File: src/rtl/ntt_stream_loader_pkg.sv
// Shared types and helpers for the NTT stream loader.
// Optional feature macro: NTT_LOADER_LAST_CHECK_EN (s_last framing check, see top).
package ntt_loader_pkg;

    typedef enum logic [2:0] {
        ST_IDLE,
        ST_TFB,
        ST_TFC,
        ST_MEM,
        ST_FLUSH,
        ST_DONE
    } loader_state_e;

    typedef enum logic [1:0] {
        SEC_TFB,
        SEC_TFC,
        SEC_MEM
    } loader_sec_e;

    // Words per row for a section.
    function automatic int sec_len(loader_sec_e sec, int bn);
        case (sec)
            SEC_TFB: return bn - 1;
            SEC_TFC: return bn - 2;
            default: return bn;
        endcase
    endfunction

    // Rows per section.
    function automatic int sec_rows(loader_sec_e sec, int k_ite, int ma);
        case (sec)
            SEC_TFB: return k_ite;
            SEC_TFC: return 1;
            default: return ma;
        endcase
    endfunction

    // First enabled section in stream order; FLUSH when nothing is left.
    function automatic loader_state_e first_state(logic [2:0] en);
        if (en[0]) return ST_TFB;
        if (en[1]) return ST_TFC;
        if (en[2]) return ST_MEM;
        return ST_FLUSH;
    endfunction

endpackage

File: src/rtl/ntt_stream_loader_if.sv
// Valid/ready word stream feeding the NTT stream loader.
interface ntt_stream_loader_if #(
    parameter int D_WIDTH = 32
) ();
    logic               s_valid;
    logic               s_ready;
    logic [D_WIDTH-1:0] s_data;
    logic               s_last;

    modport master (output s_valid, output s_data, output s_last, input s_ready);
    modport slave  (input s_valid, input s_data, input s_last, output s_ready);
endinterface

File: src/rtl/ntt_stream_loader_row_packer.sv
// Packs accepted words into a row buffer of runtime length `len` and flags
// the beat that completes a row; `row` already contains that final word.
module ntt_row_packer #(
    parameter int D_WIDTH = 32,
    parameter int MAX_LEN = 16
) (
    input  logic                           clk,
    input  logic                           rst_n,
    input  logic [$clog2(MAX_LEN+1)-1:0]   len,
    input  logic                           beat,
    input  logic [D_WIDTH-1:0]             data,
    output logic                           row_done,
    output logic [MAX_LEN*D_WIDTH-1:0]     row
);
    localparam int IDX_W = $clog2(MAX_LEN);
    localparam int LEN_W = $clog2(MAX_LEN + 1);

    logic [IDX_W-1:0]                  idx_q;
    logic [MAX_LEN-1:0][D_WIDTH-1:0]   words_q;
    logic [MAX_LEN-1:0][D_WIDTH-1:0]   row_d;
    logic                              at_end;

    assign at_end   = (LEN_W'(idx_q) == len - LEN_W'(1));
    assign row_done = beat & at_end;
    assign row      = row_d;

    // Bank index: advances per beat, clears when the row completes.
    // NOTE: sequential state uses non-blocking assignments so every flop samples pre-edge values.
    always_ff @(posedge clk or negedge rst_n) begin
        if (!rst_n) begin
            idx_q <= '0;
        end else if (beat) begin
            idx_q <= at_end ? '0 : idx_q + IDX_W'(1);
        end
    end

    // Row buffer storage.
    // NOTE: no reset on the buffer: the index resets, and every bank is rewritten before a row can complete.
    always_ff @(posedge clk) begin
        if (beat) begin
            words_q[idx_q] <= data;
        end
    end

    // Row view including the word arriving this cycle.
    // NOTE: assign the default first so no path leaves row_d unassigned (no latch).
    always_comb begin
        row_d = words_q;
        if (beat) begin
            row_d[idx_q] = data;
        end
    end

endmodule

File: src/rtl/ntt_stream_loader.sv
// Streaming preload engine: packs a word stream into TF base rows, the TF
// const row and coefficient memory rows, then pulses load_done.
// Optional feature macro: NTT_LOADER_LAST_CHECK_EN enables the s_last
// framing check driving a sticky err; otherwise s_last is ignored, err = 0.
module ntt_stream_loader
    import ntt_loader_pkg::*;
#(
    parameter int D_WIDTH = 32,
    parameter int BN      = 16,
    parameter int MA      = 64,
    parameter int K_ITE   = 4
) (
    input  logic                       clk,
    input  logic                       rst_n,
    input  logic                       go,
    input  logic [2:0]                 sec_en,
    ntt_stream_loader_if.slave         strm,
    output logic                       tfb_we,
    output logic [$clog2(K_ITE)-1:0]   tfb_addr,
    output logic [(BN-1)*D_WIDTH-1:0]  tfb_row,
    output logic                       tfc_we,
    output logic [(BN-2)*D_WIDTH-1:0]  tfc_row,
    output logic                       mem_we,
    output logic [$clog2(MA)-1:0]      mem_addr,
    output logic [BN*D_WIDTH-1:0]      mem_row,
    output logic                       busy,
    output logic                       load_done,
    output logic                       err
);
    localparam int LEN_W    = $clog2(BN + 1);
    localparam int MAX_ROWS = (MA > K_ITE) ? MA : K_ITE;
    localparam int ROW_W    = $clog2(MAX_ROWS + 1);
    localparam int TFB_AW   = $clog2(K_ITE);
    localparam int MEM_AW   = $clog2(MA);

    loader_state_e             state_q, state_d;
    loader_sec_e               cur_sec;
    logic [2:1]                sec_en_q;
    logic [ROW_W-1:0]          row_cnt_q;
    logic                      in_sec;
    logic                      beat;
    logic                      row_done;
    logic                      last_row;
    logic                      sec_end;
    logic [LEN_W-1:0]          pk_len;
    logic [BN*D_WIDTH-1:0]     pk_row;

    assign in_sec        = (state_q == ST_TFB) || (state_q == ST_TFC) || (state_q == ST_MEM);
    assign strm.s_ready  = in_sec;
    assign beat          = strm.s_valid & in_sec;
    assign busy          = (state_q != ST_IDLE);
    assign load_done     = (state_q == ST_DONE);
    assign pk_len        = LEN_W'(sec_len(cur_sec, BN));
    assign last_row      = (row_cnt_q == ROW_W'(sec_rows(cur_sec, K_ITE, MA) - 1));
    assign sec_end       = row_done & last_row;

    ntt_row_packer #(
        .D_WIDTH (D_WIDTH),
        .MAX_LEN (BN)
    ) u_packer (
        .clk      (clk),
        .rst_n    (rst_n),
        .len      (pk_len),
        .beat     (beat),
        .data     (strm.s_data),
        .row_done (row_done),
        .row      (pk_row)
    );

    // Section currently being filled (TFB outside the section states; no beats there).
    always_comb begin
        cur_sec = SEC_TFB;
        case (state_q)
            ST_TFC:  cur_sec = SEC_TFC;
            ST_MEM:  cur_sec = SEC_MEM;
            default: cur_sec = SEC_TFB;
        endcase
    end

    // Next-state: walk enabled sections in order, then FLUSH and DONE.
    always_comb begin
        state_d = state_q;
        case (state_q)
            ST_IDLE:  if (go) state_d = (sec_en == 3'b000) ? ST_DONE : first_state(sec_en);
            ST_TFB:   if (sec_end) state_d = first_state({sec_en_q, 1'b0});
            ST_TFC:   if (sec_end) state_d = first_state({sec_en_q[2], 2'b00});
            ST_MEM:   if (sec_end) state_d = ST_FLUSH;
            ST_FLUSH: state_d = ST_DONE;
            ST_DONE:  state_d = ST_IDLE;
            default:  state_d = ST_IDLE;
        endcase
    end

    // State register and section enables captured at an accepted go.
    always_ff @(posedge clk or negedge rst_n) begin
        if (!rst_n) begin
            state_q  <= ST_IDLE;
            sec_en_q <= '0;
        end else begin
            state_q <= state_d;
            if (state_q == ST_IDLE && go) begin
                sec_en_q <= sec_en[2:1];
            end
        end
    end

    // Row address: counts completed rows, back to 0 when a section ends.
    always_ff @(posedge clk or negedge rst_n) begin
        if (!rst_n) begin
            row_cnt_q <= '0;
        end else if (sec_end) begin
            row_cnt_q <= '0;
        end else if (row_done) begin
            row_cnt_q <= row_cnt_q + ROW_W'(1);
        end
    end

    // Output write ports: one-cycle strobe with row and address registered alongside.
    always_ff @(posedge clk or negedge rst_n) begin
        if (!rst_n) begin
            tfb_we   <= 1'b0;
            tfb_addr <= '0;
            tfb_row  <= '0;
            tfc_we   <= 1'b0;
            tfc_row  <= '0;
            mem_we   <= 1'b0;
            mem_addr <= '0;
            mem_row  <= '0;
        end else begin
            tfb_we <= row_done && (state_q == ST_TFB);
            tfc_we <= row_done && (state_q == ST_TFC);
            mem_we <= row_done && (state_q == ST_MEM);
            if (row_done && state_q == ST_TFB) begin
                tfb_addr <= row_cnt_q[TFB_AW-1:0];
                tfb_row  <= pk_row[(BN-1)*D_WIDTH-1:0];
            end
            if (row_done && state_q == ST_TFC) begin
                tfc_row <= pk_row[(BN-2)*D_WIDTH-1:0];
            end
            if (row_done && state_q == ST_MEM) begin
                mem_addr <= row_cnt_q[MEM_AW-1:0];
                mem_row  <= pk_row;
            end
        end
    end

`ifdef NTT_LOADER_LAST_CHECK_EN
    // Sticky framing error: s_last must mark exactly the final word of each section.
    always_ff @(posedge clk or negedge rst_n) begin
        if (!rst_n) begin
            err <= 1'b0;
        end else if (state_q == ST_IDLE && go) begin
            err <= 1'b0;
        end else if (beat && (strm.s_last != sec_end)) begin
            err <= 1'b1;
        end
    end
`else
    logic unused_last;
    assign unused_last = strm.s_last;
    assign err         = 1'b0;
`endif

endmodule

File: src/flat_wrapper.sv
// flat-port wrapper written by rule: the top's interface ports become plain ports
module ntt_stream_loader_flat import ntt_loader_pkg::*;
#(
    parameter int D_WIDTH = 32,
    parameter int BN      = 16,
    parameter int MA      = 64,
    parameter int K_ITE   = 4
)
  (clk, rst_n, go, sec_en, tfb_we, tfb_addr, tfb_row, tfc_we, tfc_row, mem_we, mem_addr, mem_row, busy, load_done, err, strm_s_valid, strm_s_data, strm_s_last, strm_s_ready);
  ntt_stream_loader_if #(.D_WIDTH(D_WIDTH)) strm_i ();
  input  logic clk;
  input  logic rst_n;
  input  logic go;
  input  logic [2:0] sec_en;
  output logic tfb_we;
  output logic [$clog2(K_ITE)-1:0] tfb_addr;
  output logic [(BN-1)*D_WIDTH-1:0] tfb_row;
  output logic tfc_we;
  output logic [(BN-2)*D_WIDTH-1:0] tfc_row;
  output logic mem_we;
  output logic [$clog2(MA)-1:0] mem_addr;
  output logic [BN*D_WIDTH-1:0] mem_row;
  output logic busy;
  output logic load_done;
  output logic err;
  input wire logic [$bits(strm_i.s_valid)-1:0] strm_s_valid;
  input wire logic [$bits(strm_i.s_data)-1:0] strm_s_data;
  input wire logic [$bits(strm_i.s_last)-1:0] strm_s_last;
  output wire logic [$bits(strm_i.s_ready)-1:0] strm_s_ready;
  assign strm_i.s_valid = strm_s_valid;
  assign strm_i.s_data = strm_s_data;
  assign strm_i.s_last = strm_s_last;
  assign strm_s_ready = strm_i.s_ready;
  ntt_stream_loader #(.D_WIDTH(D_WIDTH), .BN(BN), .MA(MA), .K_ITE(K_ITE)) u_core (.clk(clk), .rst_n(rst_n), .go(go), .sec_en(sec_en), .strm(strm_i), .tfb_we(tfb_we), .tfb_addr(tfb_addr), .tfb_row(tfb_row), .tfc_we(tfc_we), .tfc_row(tfc_row), .mem_we(mem_we), .mem_addr(mem_addr), .mem_row(mem_row), .busy(busy), .load_done(load_done), .err(err));
endmodule
File: config.mk
export PLATFORM = asap7
export DESIGN_NAME = ntt_stream_loader_flat
export DESIGN_NICKNAME = d
export VERILOG_FILES = /design/src/rtl/ntt_stream_loader_pkg.sv /design/src/rtl/ntt_stream_loader_if.sv /design/src/rtl/ntt_stream_loader_row_packer.sv /design/src/rtl/ntt_stream_loader.sv /design/src/flat_wrapper.sv
export SDC_FILE = /design/constraint.sdc
export NUM_CORES = 2
export LEC_CHECK = 0
export BUFFER_PORTS_ARGS = -buffer_cell BUFx2_ASAP7_75t_R
export CAP_MARGIN = 20
export CORE_MARGIN = 3
export CORE_UTILIZATION = 62
export CORNER = WC
export CTS_CLUSTER_DIAMETER = 50
export DETAILED_ROUTE_END_ITERATION = 10
export PLACE_DENSITY_LB_ADDON = 0.12
export SYNTH_ARGS = -nofsm -noshare
export SYNTH_HDL_FRONTEND = slang
export SYNTH_SLANG_ARGS = --single-unit
File: constraint.sdc
# times in ps, capacitances in fF
create_clock -name clk -period 910 [get_ports clk]
set_input_delay 182 -clock clk [delete_from_list [all_inputs] [get_ports clk]]
set_output_delay 182 -clock clk [all_outputs]
set_load 2 [all_outputs]
==> impl_results.rst <==
.. list-table::
   :header-rows: 1

   * - Metric
     - Value
   * - Actual slew at the worst max-slew pin
     - 323 ps
   * - 1st-pass router iterations
     - 4
   * - Relative slew margins
     - -0.00829
   * - Area added between synthesis and finish
     - 14.8%
   * - Final setup violating endpoints
     - 0
   * - Unrepaired setup endpoints after global routing
     - false
   * - Static power due to leakage
     - 15.6 uW
   * - FF+latch count, synth
     - 1,979
   * - CTS Root Cell
     - BUFx16f_ASAP7_75t_R
   * - Yosys warns
     - 1
   * - Insertion delay to the later sink of the worst-skew pair
     - 145 ps
   * - Most numerous cell on the critical path
     - BUFx2_ASAP7_75t_R
   * - GRT Resource Usage Total
     - 0.182
   * - Clock slew at the register clock pins of the worst setup and hold paths
     - 23 ps
   * - Ratio of total power to cell area
     - 6290 nW/um^2
   * - Worst slack at placement
     - 106 ps
   * - Ys flop type
     - DFFASRHQNx1_ASAP7_75t_R
   * - Failing checks
     - max-slew violations
   * - Mean cell area of the mapped netlist
     - 0.140 sq um
   * - Tightest Hold Check Type
     - in -> reg
   * - Port buffer count
     - 1,492
   * - I/O pins
     - 1,495
   * - Die Span Y
     - 50.4 um
   * - Number of hold-repair buffers added at the cts stage
     - 0
   * - Last weighted congestion value of the routability-driven placer
     - 0.623
   * - Antenna violation net count after detailed routing
     - 0
   * - CTS sink cnt
     - 1,979
   * - Worst Path Required
     - 1017 ps
   * - Cell types occupying the most area after synthesis
     - DFFASRHQNx1_ASAP7_75t_R, DFFHQNx1_ASAP7_75t_R, AO21x1_ASAP7_75t_R
   * - Number of violations reported at the end of detailed-routing iteration 0
     - 2,634
   * - Nature of the critical path startpoint
     - register
   * - Width of the chip
     - 50.4 um
   * - Clock buffer count from CTS
     - 104
   * - Library cell occupying the most area in the post-synthesis netlist
     - DFFASRHQNx1_ASAP7_75t_R
   * - WS Path Type
     - reg -> reg
   * - Number of failing hold endpoints at the final stage
     - 0
   * - Area taken by flip-flops and latches
     - 705 sq um
   * - Min cycle time layout
     - 794 ps
   * - Post-CTS setup buffers
     - 0
   * - Worst Hold Path EP
     - u_core.sec_en_q[2]
   * - Vias in the first global route
     - 73,400
   * - # nets final
     - 11,000
   * - Seq/Total Area, Yosys
     - 0.578
   * - Result of the run
     - finished, violations left
   * - Max Transition Viols Final
     - 9
   * - Post-synth ARST share
     - 0.741
   * - F_max
     - 1.26 GHz
   * - Synth top area share
     - 0.455
   * - Starting Density
     - 0.626
   * - Kind of end point of the critical path
     - register
   * - CTS max path bufs
     - 3
   * - Ordered cell list for the critical path
     - BUFx2, INVx1, OR4x1, BUFx5, NOR2x1, BUFx2, OA21x2, AO21x1
   * - Largest driver fanout on the critical path
     - 65
   * - Accumulated negative setup slack
     - 0 ps
   * - CP bufs+invs
     - 4
   * - Top Family by Delay on Critical Path
     - buffers and inverters
   * - Share of layout cells above drive strength 1
     - 0.347
   * - Core Rows
     - 163
   * - Fraction of the cycle the final worst path needs
     - 0.872
   * - Routed via count divided by cell count
     - 7.62
   * - Number of resized instances in the post-cts repair step
     - 0
   * - Highest cell delay on the worst timing path
     - 120 ps
   * - Max-cap violation count
     - 0
   * - Min-delay src
     - sec_en[2]
   * - Data arrival time of the critical path
     - 901 ps
   * - Overflow after GRT
     - 0
   * - Area of combinational cells with multiple inputs
     - 363 sq um
   * - Routed len/inst
     - 3.51 um
   * - Distinct cells, synth
     - 39
   * - Cell count of the worst reg-to-reg path
     - 8
   * - Mapped cell area
     - 1220 sq um
   * - Slowest cell on the critical path
     - BUFx2_ASAP7_75t_R
   * - Detailed placement HPWL
     - 29,500 um
   * - Largest net degree at the start of global routing
     - 115
   * - Synthesized netlist cell count
     - 8,719
   * - Cell depth of the worst min-delay path
     - 2
   * - Clock tree from TritonCTS
     - built
   * - Worst setup slack after layout
     - 116 ps
   * - Antenna diodes
     - 0
   * - DRC violation count after routing
     - 0
   * - Placeable core area
     - 1950 sq um
   * - Maximum clock skew at final layout
     - 14.9 ps
   * - WP depth
     - 8
   * - FILL cells
     - 10,200
   * - Total Routed Length
     - 40,200 um
   * - Max rail drop VDD
     - 3.72 mV
   * - H-tree level count
     - 3
   * - Reg-to-Reg End
     - u_core.tfb_row[137]
   * - Total number of vias
     - 87,400
   * - Wire length of the first global-routing pass
     - 54,400 um
   * - Internal reg-to-reg setup slack
     - 116 ps
   * - Launching point of the worst reg2reg path
     - u_core.u_packer.idx_q[3]
   * - Die ar.
     - 2540 sq um
through the flow:
stage / instance area, sq um / utilization / hold WS (ps) / power, uW / std cells
final: 1400 / 0.719 / 72.3 / 8820 / 11500
after global routing: 1400 / 0.719 / 60.4 / 9040 / 11500
after CTS: 1400 / 0.719 / 54.6 / 8790 / 11500
after detailed placement: 1350 / 0.690 / 92.4 / 7070 / 11300
after global placement: 1350 / 0.690 / 92.4 / 7030 / 11300
after floorplan: 1290 / - / 90.2 / 6170 / 10200
power breakdown:
group | internal [uW] | total (uW) | switching, uW
Clock | 1040 | 1750 | 710
Combinational | 1740 | 3800 | 2050
Sequential | 3010 | 3270 | 250
Total | 5800 | 8820 | 3010
worst max path at each step:
stage                                  start             endpoint
finish              u_core.u_packer.idx_q[3]  u_core.tfb_row[137]
global route        u_core.u_packer.idx_q[3]  u_core.tfb_row[137]
CTS                 u_core.u_packer.idx_q[3]  u_core.tfb_row[137]
floorplan                       strm_s_valid  u_core.tfb_row[354]
detailed placement              strm_s_valid   u_core.mem_row[48]
global placement                strm_s_valid   u_core.mem_row[48]
cells in the mapped netlist, types with 4 or more instances:
cell,count
INVx1_ASAP7_75t_R,1725
AO21x1_ASAP7_75t_R,1574
DFFASRHQNx1_ASAP7_75t_R,1467
AND2x2_ASAP7_75t_R,1399
BUFx2_ASAP7_75t_R,691
OA21x2_ASAP7_75t_R,536
DFFHQNx1_ASAP7_75t_R,512
NAND2x1_ASAP7_75t_R,288
BUFx3_ASAP7_75t_R,262
OR3x1_ASAP7_75t_R,104
AND3x1_ASAP7_75t_R,45
AO21x2_ASAP7_75t_R,25
BUFx6f_ASAP7_75t_R,13
BUFx4f_ASAP7_75t_R,12
NOR2x1_ASAP7_75t_R,10
OR5x1_ASAP7_75t_R,9
AND4x1_ASAP7_75t_R,5
OR4x1_ASAP7_75t_R,5
OA31x2_ASAP7_75t_R,4
OAI21x1_ASAP7_75t_R,4
cell type report:
class / count / area share
clock buffer: 160 / 0.0382
multi-input combinational: 4031 / 0.259
sequential: 1979 / 0.503
timing repair buffer: 1655 / 0.0891
clock inverter: 37 / 0.00241
tap: 408 / 0.00848
tie: 1468 / 0.0458
inverter: 1727 / 0.0540
flip-flops by register name, summed over array words and instances (netlist names), 3 cells and up:
register	count
u_core.state_q	3
u_core.mem_addr	6
u_core.mem_row	512
u_core.row_cnt_q	7
u_core.u_packer.idx_q	4
u_core.tfc_row	448
u_core.u_packer.words_q	512
u_core.tfb_row	480
layout by cell type, fill, tap and decap left out, drive strengths merged, types with 2 or more instances in the layout:
cell type,Yosys,routed
OR4,5,5
AND2,1400,1400
AND3,45,45
AO21,1599,1599
DFFASRHQN,1467,1467
OR2,3,3
NAND2,289,289
AND5,3,3
OR3,104,104
TIEHI,1,1467
OA21,536,536
OAI21,4,4
OA31,4,4
OR5,9,9
AND4,5,5
XOR2,3,3
NOR2,10,10
AOI21,2,2
DFFHQN,512,512
INV,1727,1763
OA211,2,2
BUF,980,1815
XNOR2,2,2
layer usage:
layer | wire length [um] | up-vias | GRT usage
M1 | - | 28900 | -
M2 | 10400 | 47600 | 0.361
M3 | 18800 | 9297 | 0.362
M4 | 8830 | 1439 | 0.124
M5 | 2040 | 38 | 0.0514
M6 | 115 | 10 | 0.00223
M7 | 6 | - | 0
cell families after synthesis:
family	Yosys count	share of synthesized area
and+or+nand+nor	1875	0.135
buffers and inverters	2707	0.125
AOI/OAI and AO/OA	2151	0.162
xor gates and xnor gates	5	0.000657
DFF	1979	0.578
other	2	0.0000716
Note: power is estimated with default switching activity, not from simulation.
